--- src/rtl/bram_stream_reader.sv ---
// Streams a run of BRAM words out over a valid/ready handshake.
// Optional trailing checksum word: define BRAM_STREAM_READER_CHECKSUM_EN.
module bram_stream_reader #(
  parameter int WIDTH = 8,
  localparam int DEPTH = 4096 / WIDTH,
  localparam int ADDRW = $clog2(DEPTH)
) (
  input  logic             clk_in,
  input  logic             rst_in,
  input  logic             start_in,
  input  logic [ADDRW-1:0] base_in,
  input  logic [ADDRW:0]   len_in,
  output logic [ADDRW-1:0] mem_addr_out,
  input  logic [WIDTH-1:0] mem_data_in,
  output logic [WIDTH-1:0] data_out,
  output logic             valid_out,
  input  logic             ready_in,
  output logic             busy_out,
  output logic             done_out
);

  typedef enum logic [2:0] {
    IDLE,
    FETCH,
    SEND,
`ifdef BRAM_STREAM_READER_CHECKSUM_EN
    CSUM,
`endif
    DONE
  } state_t;

  state_t           state;
  logic [ADDRW-1:0] addr;
  logic [ADDRW:0]   remain;
`ifdef BRAM_STREAM_READER_CHECKSUM_EN
  logic [WIDTH-1:0] sum;
`endif

  // The BRAM read port is combinational; addr is always a clean register.
  assign mem_addr_out = addr;

  always_ff @(posedge clk_in) begin
    if (rst_in) begin
      state     <= IDLE;
      addr      <= '0;
      remain    <= '0;
      data_out  <= '0;
      valid_out <= 1'b0;
      busy_out  <= 1'b0;
      done_out  <= 1'b0;
`ifdef BRAM_STREAM_READER_CHECKSUM_EN
      sum       <= '0;
`endif
    end else begin
      done_out <= 1'b0;
      unique case (state)
        IDLE: begin
          if (start_in) begin
            busy_out <= 1'b1;
`ifdef BRAM_STREAM_READER_CHECKSUM_EN
            sum <= '0;
`endif
            if (len_in != '0) begin
              addr   <= base_in;
              remain <= len_in;
              state  <= FETCH;
            end else begin
`ifdef BRAM_STREAM_READER_CHECKSUM_EN
              data_out  <= '0;
              valid_out <= 1'b1;
              state     <= CSUM;
`else
              done_out <= 1'b1;
              state    <= DONE;
`endif
            end
          end
        end
        FETCH: begin
          data_out  <= mem_data_in;
          valid_out <= 1'b1;
          state     <= SEND;
        end
        SEND: begin
          if (ready_in) begin
            valid_out <= 1'b0;
`ifdef BRAM_STREAM_READER_CHECKSUM_EN
            sum <= sum + data_out;
`endif
            if (remain == (ADDRW+1)'(1)) begin
`ifdef BRAM_STREAM_READER_CHECKSUM_EN
              data_out  <= sum + data_out;
              valid_out <= 1'b1;
              state     <= CSUM;
`else
              done_out <= 1'b1;
              state    <= DONE;
`endif
            end else begin
              addr   <= addr + 1'b1;
              remain <= remain - 1'b1;
              state  <= FETCH;
            end
          end
        end
`ifdef BRAM_STREAM_READER_CHECKSUM_EN
        CSUM: begin
          if (ready_in) begin
            valid_out <= 1'b0;
            done_out  <= 1'b1;
            state     <= DONE;
          end
        end
`endif
        DONE: begin
          busy_out <= 1'b0;
          state    <= IDLE;
        end
        default: begin
          state    <= IDLE;
          busy_out <= 1'b0;
        end
      endcase
    end
  end

endmodule

--- config.mk ---
export PLATFORM = ihp-sg13g2
export DESIGN_NAME = bram_stream_reader
export DESIGN_NICKNAME = d
export VERILOG_FILES = /design/src/rtl/bram_stream_reader.sv
export SDC_FILE = /design/constraint.sdc
export NUM_CORES = 1
export LEC_CHECK = 0
export BUFFER_PORTS_ARGS = -buffer_cell sg13g2_buf_4
export CORE_MARGIN = 24
export CORE_UTILIZATION = 55
export CTS_BUF_LIST = sg13g2_buf_16
export CTS_CLUSTER_DIAMETER = 30
export CTS_CLUSTER_SIZE = 8
export DETAILED_ROUTE_END_ITERATION = 6
export PLACE_DENSITY = 0.84
export SETUP_SLACK_MARGIN = 0.02
export SLEW_MARGIN = 5
export SYNTH_ARGS = -nofsm -noshare
export SYNTH_HDL_FRONTEND = slang
export SYNTH_SLANG_ARGS = --single-unit
--- constraint.sdc ---
create_clock -name clk_in -period 1.3 [get_ports clk_in]
set_input_delay 0 -clock clk_in [delete_from_list [all_inputs] [get_ports clk_in]]
set_output_delay 0 -clock clk_in [all_outputs]
set_load 0.02 [all_outputs]
==> results of run 1 <==
## layer usage
metal,up-vias,routed length [um]
Metal3,56,3380
Metal1,1072,-
Metal4,2,279
Metal5,-,21
Metal2,920,4580
## how the worst min path moves through the flow
| stage | startpoint | to | depth (start not counted) |
|---|---|---|---|
| 3_3_place_gp | rst_in | remain[8]$_SDFFE_PP0P_ | 2 |
| 5_1_grt | mem_data_in[5] | data_out[5]$_SDFFE_PP0P_ | 3 |
| 2_1_floorplan | start_in | done_out$_SDFF_PP0_ | 2 |
| 6_report | mem_data_in[6] | data_out[6]$_SDFFE_PP0P_ | 3 |
| 3_5_place_dp | rst_in | remain[2]$_SDFFE_PP0P_ | 2 |
| 4_1_cts | mem_data_in[2] | data_out[2]$_SDFFE_PP0P_ | 3 |
## metrics by stage
step                instance area, sq um  setup slack [ns]  instances  TNS, ns  power (W)
detailed placement                  4510            0.0128        338        0    0.00185
CTS                                 4940            0.0222        348        0    0.00321
global route                        5110           -0.0518        365   -0.114    0.00335
global placement                    4510            0.0775        338        0    0.00184
finish                              5110           0.00738        365        0    0.00324
floorplan                           3760             0.186        278        0    0.00169
## cells by family after synthesis
kind of cell	count (synthesis)	synth area share, %
AOI/OAI and AO/OA	78	22.6
buffers and inverters	34	7.64
DFF	32	44.3
muxes	2	1.03
other	1	0.205
and+or+nand+nor	100	24.3
## state kept, by name (all words and copies together), names as in the netlist
signal	flops
busy_out	1
data_out	8
done_out	1
mem_addr_out	9
remain	10
state	2
valid_out	1
## worst register-to-register path, stage by stage, from the launching register on
cell and delay, ns:
dfrbpq_2 0.21, nor2b_2 0.10, and4_2 0.12, a221oi_1 0.17, buf_2 0.15, buf_1 0.09
buf_1 0.09, o21ai_1 0.06, a221oi_1 0.15
## power groups by stage
stage | clock network (W) | logic (W) | registers [W]
after floorplan | 0 | 0.000212 | 0.00148
after global placement | 0 | 0.000370 | 0.00147
after detailed placement | 0 | 0.000376 | 0.00148
after CTS | 0.00136 | 0.000381 | 0.00147
after global routing | 0.00141 | 0.000463 | 0.00148
final | 0.00135 | 0.000422 | 0.00147
## area by class of cell
cell class | count | area share, %
flip-flops and latches | 32 | 30.8
tie cells | 32 | 4.54
inverters | 20 | 2.13
multi-input cells | 180 | 33.4
repair buffers | 92 | 21.1
clock buffers | 9 | 7.98
## layout by cell type, fill, tap and decap left out, drive strengths merged, types with 4 or more instances in the layout
master and count:
nor3 10, tiehi 32, o21ai 18, nor2 8, nand2b 8, nand3 4
dfrbpq 32, buf 98, nand2 47, nor4 4, and2 8, inv 20
a21o 18, a21oi 37
## timing repair
item,4_1_cts,5_1_grt
endpoints found under the hold margin,4,2
resized for setup,2,8
setup endpoints to repair,15,16
hold buffers,1,2
setup buffers,0,15
pin swaps,0,7
==> reports/results.ini, run 1 <==
[setup_path]
critical_path.endpoint_type = flop
start_kind = flop
r2r_start = state[1]$_SDFFE_PP0P_
required_ns = 1.31
cp_slowest_stage_delay_ns = 0.21
timing.critical_path.buf_inv = 3
crit_fanout = 7
crit_type = reg -> reg
r2r_end = remain[0]$_SDFFE_PP0P_
crit_path_cell_trace = nor2b_2 > and4_2 > a221oi_1 > buf_2 > buf_1 > buf_1 > o21ai_1 > a221oi_1
r2r_cells = 8
cp.arrival_ns = 1.30
critPathLaunch = state[1]$_SDFFE_PP0P_
slowest_stage = dfrbpq_2
crit_cells = 8
rrSetupSlack_ns = 0.007
crit_end = remain[0]$_SDFFE_PP0P_
crit_family = compound AO/OA/AOI/OAI gates

[route]
drt_iter0_drc = 96
wire_per_inst_um = 22.6
vias = 2050
drt_pass1_iterations = 4
ant_nets = 0
vias_per_cell = 5.62
wirelength_um = 8260
drc = 0

[cts]
cts_max_level = 3
path_clk_slew_ns = 0.02
cts_tree = built
cts_sinks = 32
cts-root-buf = buf_16
cts_buffers = 9
clk_latency_ns = 0.16
clk_path_buf_depth = 2

[global_route]
grt_use_total_pct = 6.90
use_metal2_pct = 18.2
gr-total-overflow = 0
metal3_usage_pct = 10.3
top_usage_layer = Metal2
grt_max_degree = 9
grt_pass1_wl_um = 12500
grt_pass1_vias = 2021
use_metal4_pct = 0
antenna_found_initial = 0

[timing]
setup_viol = 0
worst_pin_slew_ns = 0.277
drv_fanout = 0
hold_viol = 0
fin_skew_ns = 0.00489
max_clock_freq_mhz = 774
final_max_slew_viol_count = 0
rsz0062_at_grt = yes
fin_crit_ns = 1.29
slew_headroom_pct = 88.9
period_share_pct = 99.4
hold_ws_ns = 0.0113

[cells_and_area]
layout.nets = 398
fin_util_pct = 84.4
seqCellArea_sq_um = 1570
drive_above_1_share_pct = 20.5
multiInputGateArea_sq_um = 1710
fill_cells = 223
antenna_cells = 0
synthToLayoutAreaGrowth_pct = 44.4

[yosys]
synth_top_cell_area_share_pct = 44.3
yosysWarnings = 1
ys_ff_latch = 32
synthFlopType = dfrbpq_1
synthCells = 247
synthMostInstantiatedCell = nand2_1
synth.area.top_cells = dfrbpq_1 (44%), nand2_1 (9.6%), a21oi_1 (9.2%)
yosysUniqueCellTypes = 31
postSynthAreaPerCell_sq_um = 14.3
yosys.area.top_type = dfrbpq_1
synth_area_sq_um = 3540
seq_area_frac_synth_pct = 44.3
yosys-top-cells-count = nand2_1 (47), a21oi_1 (36), dfrbpq_1 (32)

[power_and_ir_drop]
p_per_area_nw_per_um2 = 634
combPwrFrac_pct = 13.0
internal-power_w = 0.00263
p_leak_nw = 106
pwr-share-seq_pct = 45.3
clockPowerShare_pct = 41.7
p_sw_share_pct = 18.8
irDropWorstVdd_v = 0.00436
p_switching_w = 0.000610

[placement]
gp_congestion = 0.493
port_buffers = 50
dpl.hpwl_um = 5990

[die]
dieWidth_um = 128
dieArea_sq_um = 16400
ioPinCount = 51
coreArea_sq_um = 6060
tap-cell-count = 0
initial_core_util_pct = 58.4
die_y_um = 128
rows = 20

[run]
maxCapViolations = 0

[hold_path]
hold_path_class = in -> reg

[run_status]
status = completed

Note: power is estimated with default switching activity, not from simulation.
==> run 2: changes to the inputs <==
CORE_ASPECT_RATIO = 0.5   (was not set)
CORE_UTILIZATION = 39   (was 55)
PLACE_DENSITY = 0.63   (was 0.84)
SETUP_SLACK_MARGIN = not set   (was 0.02)
==> reports/results.ini, run 2 (same netlist as run 1, synthesis figures left out) <==
[setup_path]
required_ns = 1.33  ; +0.02 ns
r2r_cells = 8  ; unchanged
crit_fanout = 6  ; -1
cpMostUsedCell = buf_2
slowest_stage = and4_1
crit_cells = 8  ; unchanged
critical_path.endpoint_type = flop
r2r_end = mem_addr_out[3]$_SDFFE_PP0P_
crit_path_cell_trace = nor2_1 > and4_1 > a221oi_1 > buf_2 > buf_8 > buf_2 > a21o_1 > a21oi_1
rrSetupSlack_ns = 0.07  ; +0.06 ns
critPathLaunch = remain[7]$_SDFFE_PP0P_
crit_end = mem_addr_out[3]$_SDFFE_PP0P_
start_kind = flop
cp.arrival_ns = 1.26  ; -0.04 ns
cp_slowest_stage_delay_ns = 0.23  ; +0.02 ns
crit_family = simple AND/OR/NAND/NOR gates
timing.critical_path.buf_inv = 3  ; unchanged
crit_type = reg -> reg
r2r_start = remain[7]$_SDFFE_PP0P_

[cts]
cts_max_level = 3  ; unchanged
cts-root-buf = buf_16
cts_tree = built
cts_buffers = 9  ; unchanged
cts_sinks = 32  ; unchanged
clk_latency_ns = 0.16  ; about the same
path_clk_slew_ns = 0.02  ; about the same
clk_path_buf_depth = 2  ; unchanged

[global_route]
grt_pass1_vias = 2085  ; +3.2%
grt_use_total_pct = 5.29  ; -1.6 points
grt_pass1_wl_um = 13000  ; +4.2%
metal3_usage_pct = 8.43  ; -1.9 points
antenna_found_initial = 0  ; unchanged
use_metal4_pct = 0  ; unchanged
top_usage_layer = Metal2
gr-total-overflow = 0  ; unchanged
grt_max_degree = 9  ; unchanged
use_metal2_pct = 13.2  ; -5.0 points

[cells_and_area]
final_common_cell = buf_4
largest_register_ffs = 10  ; unchanged
layout.nets = 392  ; -1.5%
drive_above_1_share_pct = 20.9  ; +0.34 points
top_register = remain
final_cell_mix = buf_4 (50), nand2_1 (47), a21oi_1 (36), tiehi (32), dfrbpq_1 (31)
antenna_cells = 0  ; unchanged
fin_util_pct = 58.4  ; -26 points
synthToLayoutAreaGrowth_pct = 42.5

[die]
dieWidth_um = 183  ; +43%
dieArea_sq_um = 21100  ; +28%
coreArea_sq_um = 8640  ; +43%
die_y_um = 115  ; -10%
ioPinCount = 51  ; unchanged
initial_core_util_pct = 41.0  ; -17 points
rows = 17  ; -15%
tap-cell-count = 0  ; unchanged

[placement]
gp_congestion = 0.534  ; +8.2%
dpl.hpwl_um = 6500  ; +8.5%
port_buffers = 50  ; unchanged
place_ws_ns = 0.00372  ; -0.00908 ns

[route]
drt_iter0_drc = 122  ; +27%
vias = 1942  ; -5.3%
vias_per_cell = 5.41  ; -3.7%
ant_nets = 0  ; unchanged
drt_pass1_iterations = 4  ; unchanged
wirelength_um = 7950  ; -3.7%
drc = 0  ; unchanged
wire_per_inst_um = 22.2  ; -2.1%

[timing]
fin_crit_ns = 1.23  ; -0.0630 ns
drv_fanout = 0  ; unchanged
worst_pin_slew_ns = 0.260  ; -0.0173 ns
period_share_pct = 94.6  ; -4.8 points
hold_ws_ns = 0.0156  ; +0.00427 ns
fin_skew_ns = 0.00271  ; -0.00218 ns
hold_viol = 0  ; unchanged
slew_headroom_pct = 89.6  ; +0.69 points
setup_viol = 0  ; unchanged
setup_tns_ns = 0  ; unchanged
max_clock_freq_mhz = 813  ; +5.1%
fin_ws_ns = 0.0704  ; +0.0630 ns
final_max_slew_viol_count = 0  ; unchanged

[power_and_ir_drop]
p_leak_nw = 253  ; +140%
power.total_w = 0.00322  ; -0.57%
combPwrFrac_pct = 12.9  ; about the same
clockPowerShare_pct = 41.8  ; about the same
internal-power_w = 0.00263  ; -0.23%
p_per_area_nw_per_um2 = 639  ; +0.76%
p_sw_share_pct = 18.5  ; -0.28 points
pwr-share-seq_pct = 45.3  ; about the same
irDropWorstVdd_v = 0.0237  ; +440%
p_switching_w = 0.000597  ; -2.1%

[hold_path]
hold_path_class = in -> reg

[run_status]
status = completed

[run]
maxCapViolations = 0  ; unchanged

==> run 2: cell types whose count changed in the layout (fill, tap and decap cells not counted) <==
cell           delta
nor4_1            +1
and4_1            +1
nor4_2            -1
buf_8             +1
dfrbpq_1          +2
buf_1             -8
buf_2             +5
buf_4             -2
dlygate4sd3_1     -2
dfrbpq_2          -2
and4_2            -1
==> run 2: per-stage QoR <==
stage               cells  area (sq um)
floorplan             278          3760
global placement      345          4580
detailed placement    345          4580
CTS                   356          5010
global route          359          5050
finish                359          5050
==> run 2: worst register-to-register path, delay by kind of cell (launching register included) <==
family          cells  stage delay, ns
simple gates        2            0.34
compound gates      3            0.30
buf+inv             3            0.29
flops               1            0.17
==> run 2: layer usage <==
metal	wire length [um]	vias to the layer above
Metal5	0	-
Metal1	-	1061
Metal3	3500	23
Metal4	106	0
Metal2	4340	858
==> run 2: what timing repair did <==
item | 4_1_cts | 5_1_grt
hold buffers | 1 | 0
pin swaps | 1 | 5
setup endpoints to repair | 3 | 13
cloned | 0 | 0
setup buffers | 1 | 3
gates resized for setup | 0 | 6
endpoints found under the hold margin | 2 | 0
==> run 2: worst min path at each step <==
stage / start / end / slack [ns] / depth (start not counted)
after floorplan: start_in / done_out$_SDFF_PP0_ / 0.10 / 2
final: mem_data_in[6] / data_out[6]$_SDFFE_PP0P_ / 0.02 / 3
after global placement: rst_in / remain[9]$_SDFFE_PP0P_ / 0.16 / 2
after CTS: mem_data_in[3] / data_out[3]$_SDFFE_PP0P_ / 0.005 / 3
after detailed placement: rst_in / remain[9]$_SDFFE_PP0P_ / 0.17 / 2
after global routing: mem_data_in[5] / data_out[5]$_SDFFE_PP0P_ / 0.01 / 3
==> run 2: final cells by class <==
type | instances | area, sq um
Clock buffer | 9 | 408
Fill cell | 503 | 3590
Inverter | 20 | 109
Multi-Input combinational cell | 180 | 1700
Sequential cell | 32 | 1570
Tie cell | 32 | 232
Timing Repair Buffer | 86 | 1030
==> run 2: power by group through the flow <==
stage	Sequential, W	Clock [W]	Combinational [W]
3_3_place_gp	0.00147	0	0.000396
2_1_floorplan	0.00148	0	0.000212
4_1_cts	0.00146	0.00137	0.000405
5_1_grt	0.00147	0.00141	0.000462
3_5_place_dp	0.00147	0	0.000401
6_report	0.00146	0.00135	0.000416
==> run 3: changes to the inputs <==
ABC_AREA = 1   (was not set)
GPL_TIMING_DRIVEN = 0   (was not set)
PLACE_DENSITY = 0.66   (was 0.63)
clock period = 1.1 ns   (was 1.3 ns; I/O delays follow)
==> reports/results.ini, run 3 <==
[route]
vias_per_cell = 5.55  ; +2.6%
wire_per_inst_um = 24.1  ; +9.0%
drt_iter0_drc = 168  ; +38%
wirelength_um = 9710  ; +22%
vias = 2231  ; +15%
ant_nets = 0  ; unchanged
drt_pass1_iterations = 4  ; unchanged
drc = 0  ; unchanged

[cts]
clk_latency_ns = 0.16  ; about the same
cts_tree = built
cts_max_level = 3  ; unchanged
clk_path_buf_depth = 2  ; unchanged
cts-root-buf = buf_16
path_clk_slew_ns = 0.02  ; about the same
cts_buffers = 9  ; unchanged
cts_sinks = 32  ; unchanged

[placement]
port_buffers = 50  ; unchanged
gp_congestion = 0.489  ; -8.4%
dpl.hpwl_um = 6460  ; -0.62%
placed_area_sq_um = 4450  ; -2.9%
place_ws_ns = -0.693  ; -0.696 ns

[yosys]
ys_ff_latch = 32  ; unchanged
postSynthAreaPerCell_sq_um = 14.0  ; -2.7%
synth.mux.area_fraction_pct = 0  ; -1.0 points
synth_comb_area_leader = simple AND/OR/NAND/NOR gates
seq_area_frac_synth_pct = 46.1  ; +1.8 points
synth_area_sq_um = 3400  ; -3.8%
yosysWarnings = 1  ; unchanged
synth-simple-area-share_pct = 24.3  ; about the same
yosysUniqueCellTypes = 26  ; -16%
synth_compound_area_share_pct = 19.6  ; -3.0 points
synthCells = 244  ; -1.2%
synthMostInstantiatedCell = a21oi_1
synth_top_cell_area_share_pct = 46.1  ; +1.8 points
yosys-top-cells-count = a21oi_1 (40), dfrbpq_1 (32), o21ai_1 (31)
yosys.area.top_type = dfrbpq_1
synthFlopType = dfrbpq_1
synth_xor_area_share_pct = 1.71  ; +1.7 points
synth.area.top_cells = dfrbpq_1 (46%), a21oi_1 (11%), o21ai_1 (8.3%)

[setup_path]
crit_fanout = 8  ; +2
crit_path_cell_trace = inv_2 > nor2_2 > buf_8 > buf_1 > buf_1 > buf_2 > nand4_1 > a21oi_1 > nor3_2
crit_type = reg -> reg
cp_slowest_stage_delay_ns = 0.19  ; -0.04 ns
critical_path.endpoint_type = flop
cp.arrival_ns = 1.27  ; about the same
cpMostUsedCell = buf_1
start_kind = flop
required_ns = 1.14  ; -0.19 ns
slowest_stage = dfrbpq_2

[run_status]
status = finished with violations
violations = negative setup slack

[timing]
worst_pin_slew_ns = 0.326  ; +0.0655 ns
rsz0062_at_grt = yes
slew_headroom_pct = 87.0  ; -2.6 points
setup_viol = 20  ; +20
final_max_slew_viol_count = 0  ; unchanged
period_share_pct = 112  ; +17 points
fin_skew_ns = 0.00191  ; -0.000806 ns
drv_fanout = 0  ; unchanged
fin_crit_ns = 1.23  ; -0.00159 ns
setup_tns_ns = -1.55  ; -1.55 ns
fin_ws_ns = -0.128  ; -0.198 ns
max_clock_freq_mhz = 814  ; +0.13%
hold_viol = 0  ; unchanged

[global_route]
grt_use_total_pct = 6.17  ; +0.89 points
grt_pass1_vias = 2132  ; +2.3%
grt_pass1_wl_um = 14100  ; +8.7%
grt_max_degree = 9  ; unchanged
antenna_found_initial = 0  ; unchanged
gr-total-overflow = 0  ; unchanged

[cells_and_area]
design_area_sq_um = 5680  ; +13%
layout.nets = 435  ; +11%
fin_util_pct = 71.1  ; +13 points
synthToLayoutAreaGrowth_pct = 66.8
fill_cells = 360  ; -28%
antenna_cells = 0  ; unchanged
seqCellArea_sq_um = 1580  ; +0.81%
multiInputGateArea_sq_um = 1670  ; -1.6%
largest_register_ffs = 10  ; unchanged
drive_above_1_share_pct = 32.6  ; +12 points
top_register = remain
final_cell_mix = buf_1 (52), buf_4 (52), a21oi_1 (33), tiehi (32), o21ai_1 (31)

[power_and_ir_drop]
power.total_w = 0.00418  ; +29%
irDropWorstVdd_v = 0.00862  ; -64%
p_leak_nw = 199  ; -21%
p_per_area_nw_per_um2 = 735  ; +15%

[die]
rows = 16  ; -1
initial_core_util_pct = 42.6  ; +1.6 points
die_y_um = 114  ; -1.1%
coreArea_sq_um = 7980  ; -7.6%
dieArea_sq_um = 20500  ; -2.5%
dieWidth_um = 180  ; -1.4%
tap-cell-count = 0  ; unchanged
ioPinCount = 51  ; unchanged

[hold_path]
hold_path_class = in -> reg

[run]
maxCapViolations = 0  ; unchanged

run 3: cell types whose count changed in the layout (fill, tap and decap cells not counted), sizes merged, moves of 3 or more:
| cell | delta |
|---|---|
| buf | +40 |
| nor2 | +22 |
| nand2 | -21 |
| a21o | -18 |
| o21ai | +13 |
| inv | +9 |
| and2 | -8 |
| nand3 | +6 |
| nor2b | +6 |
| xnor2 | +4 |
| a21oi | +3 |
| a221oi | -3 |
| dlygate4sd3 | +3 |
| nor4 | -3 |
run 3: final cells by class:
cell class                 instances  area share, %
multi-input combinational        171           29.4
sequential                        32           27.9
timing repair buffer             119           26.5
clock buffer                       9           7.19
tie                               32           4.09
inverter                          29           3.04
buffer                            10           1.89
run 3: metal layers:
| metal | up-vias | wire, um | track usage, % |
|---|---|---|---|
| Metal2 | 987 | 5100 | 16.2 |
| Metal3 | 114 | 3880 | 9.45 |
| Metal5 | - | 81 | 0 |
| Metal1 | 1123 | - | - |
| Metal4 | 7 | 650 | 0 |
run 3: timing repair:
| action | 4_1_cts | 5_1_grt |
|---|---|---|
| gates resized for setup | 39 | 33 |
| endpoints found under the setup margin | 27 | 25 |
| setup buffers | 34 | 26 |
| hold buffers | 4 | 0 |
| hold endpoints to repair | 5 | 0 |
| pin swaps | 9 | 18 |
run 3: path summary, 6_finish.rpt:
path	from	endpoint	depth (start not counted)	slack [ns]
setup reg to reg	state[1]$_SDFFE_PP0P_	remain[7]$_SDFFE_PP0P_	9	-0.13
hold / removal	mem_data_in[6]	data_out[6]$_SDFFE_PP0P_	3	0.006
hold reg to reg	busy_out$_SDFFE_PP0P_	busy_out$_SDFFE_PP0P_	2	0.30
setup / recovery	state[1]$_SDFFE_PP0P_	remain[7]$_SDFFE_PP0P_	9	-0.13
run 3: cell families (layout without fill, tap and decap cells):
family | count (synthesis) | after routing
and+or+nand+nor | 94 | 94
xor gates and xnor gates | 4 | 4
other | 1 | 32
AOI/OAI and AO/OA | 73 | 73
DFF | 32 | 32
buffers and inverters | 40 | 167
run 3: where the power goes:
group | internal, W | total (W) | switching [W]
Clock | 0.00118 | 0.00161 | 0.000424
Combinational | 0.000402 | 0.000784 | 0.000382
Sequential | 0.00172 | 0.00178 | 0.0000590
run 3: per-stage QoR:
step | hold slack, ns | instances
after floorplan | 0.0563 | 275
after global placement | 0.151 | 325
after detailed placement | 0.152 | 338
after CTS | 0.00118 | 383
after global routing | 0.00770 | 402
final | 0.00596 | 402
run 3: critical path, delay by kind of cell (launching register included):
kind                   cells  cell delay (ns)
AO/OA/AOI/OAI              1             0.13
buffers and inverters      5             0.50
flip-flops                 1             0.19
AND/OR/NAND/NOR            3             0.29
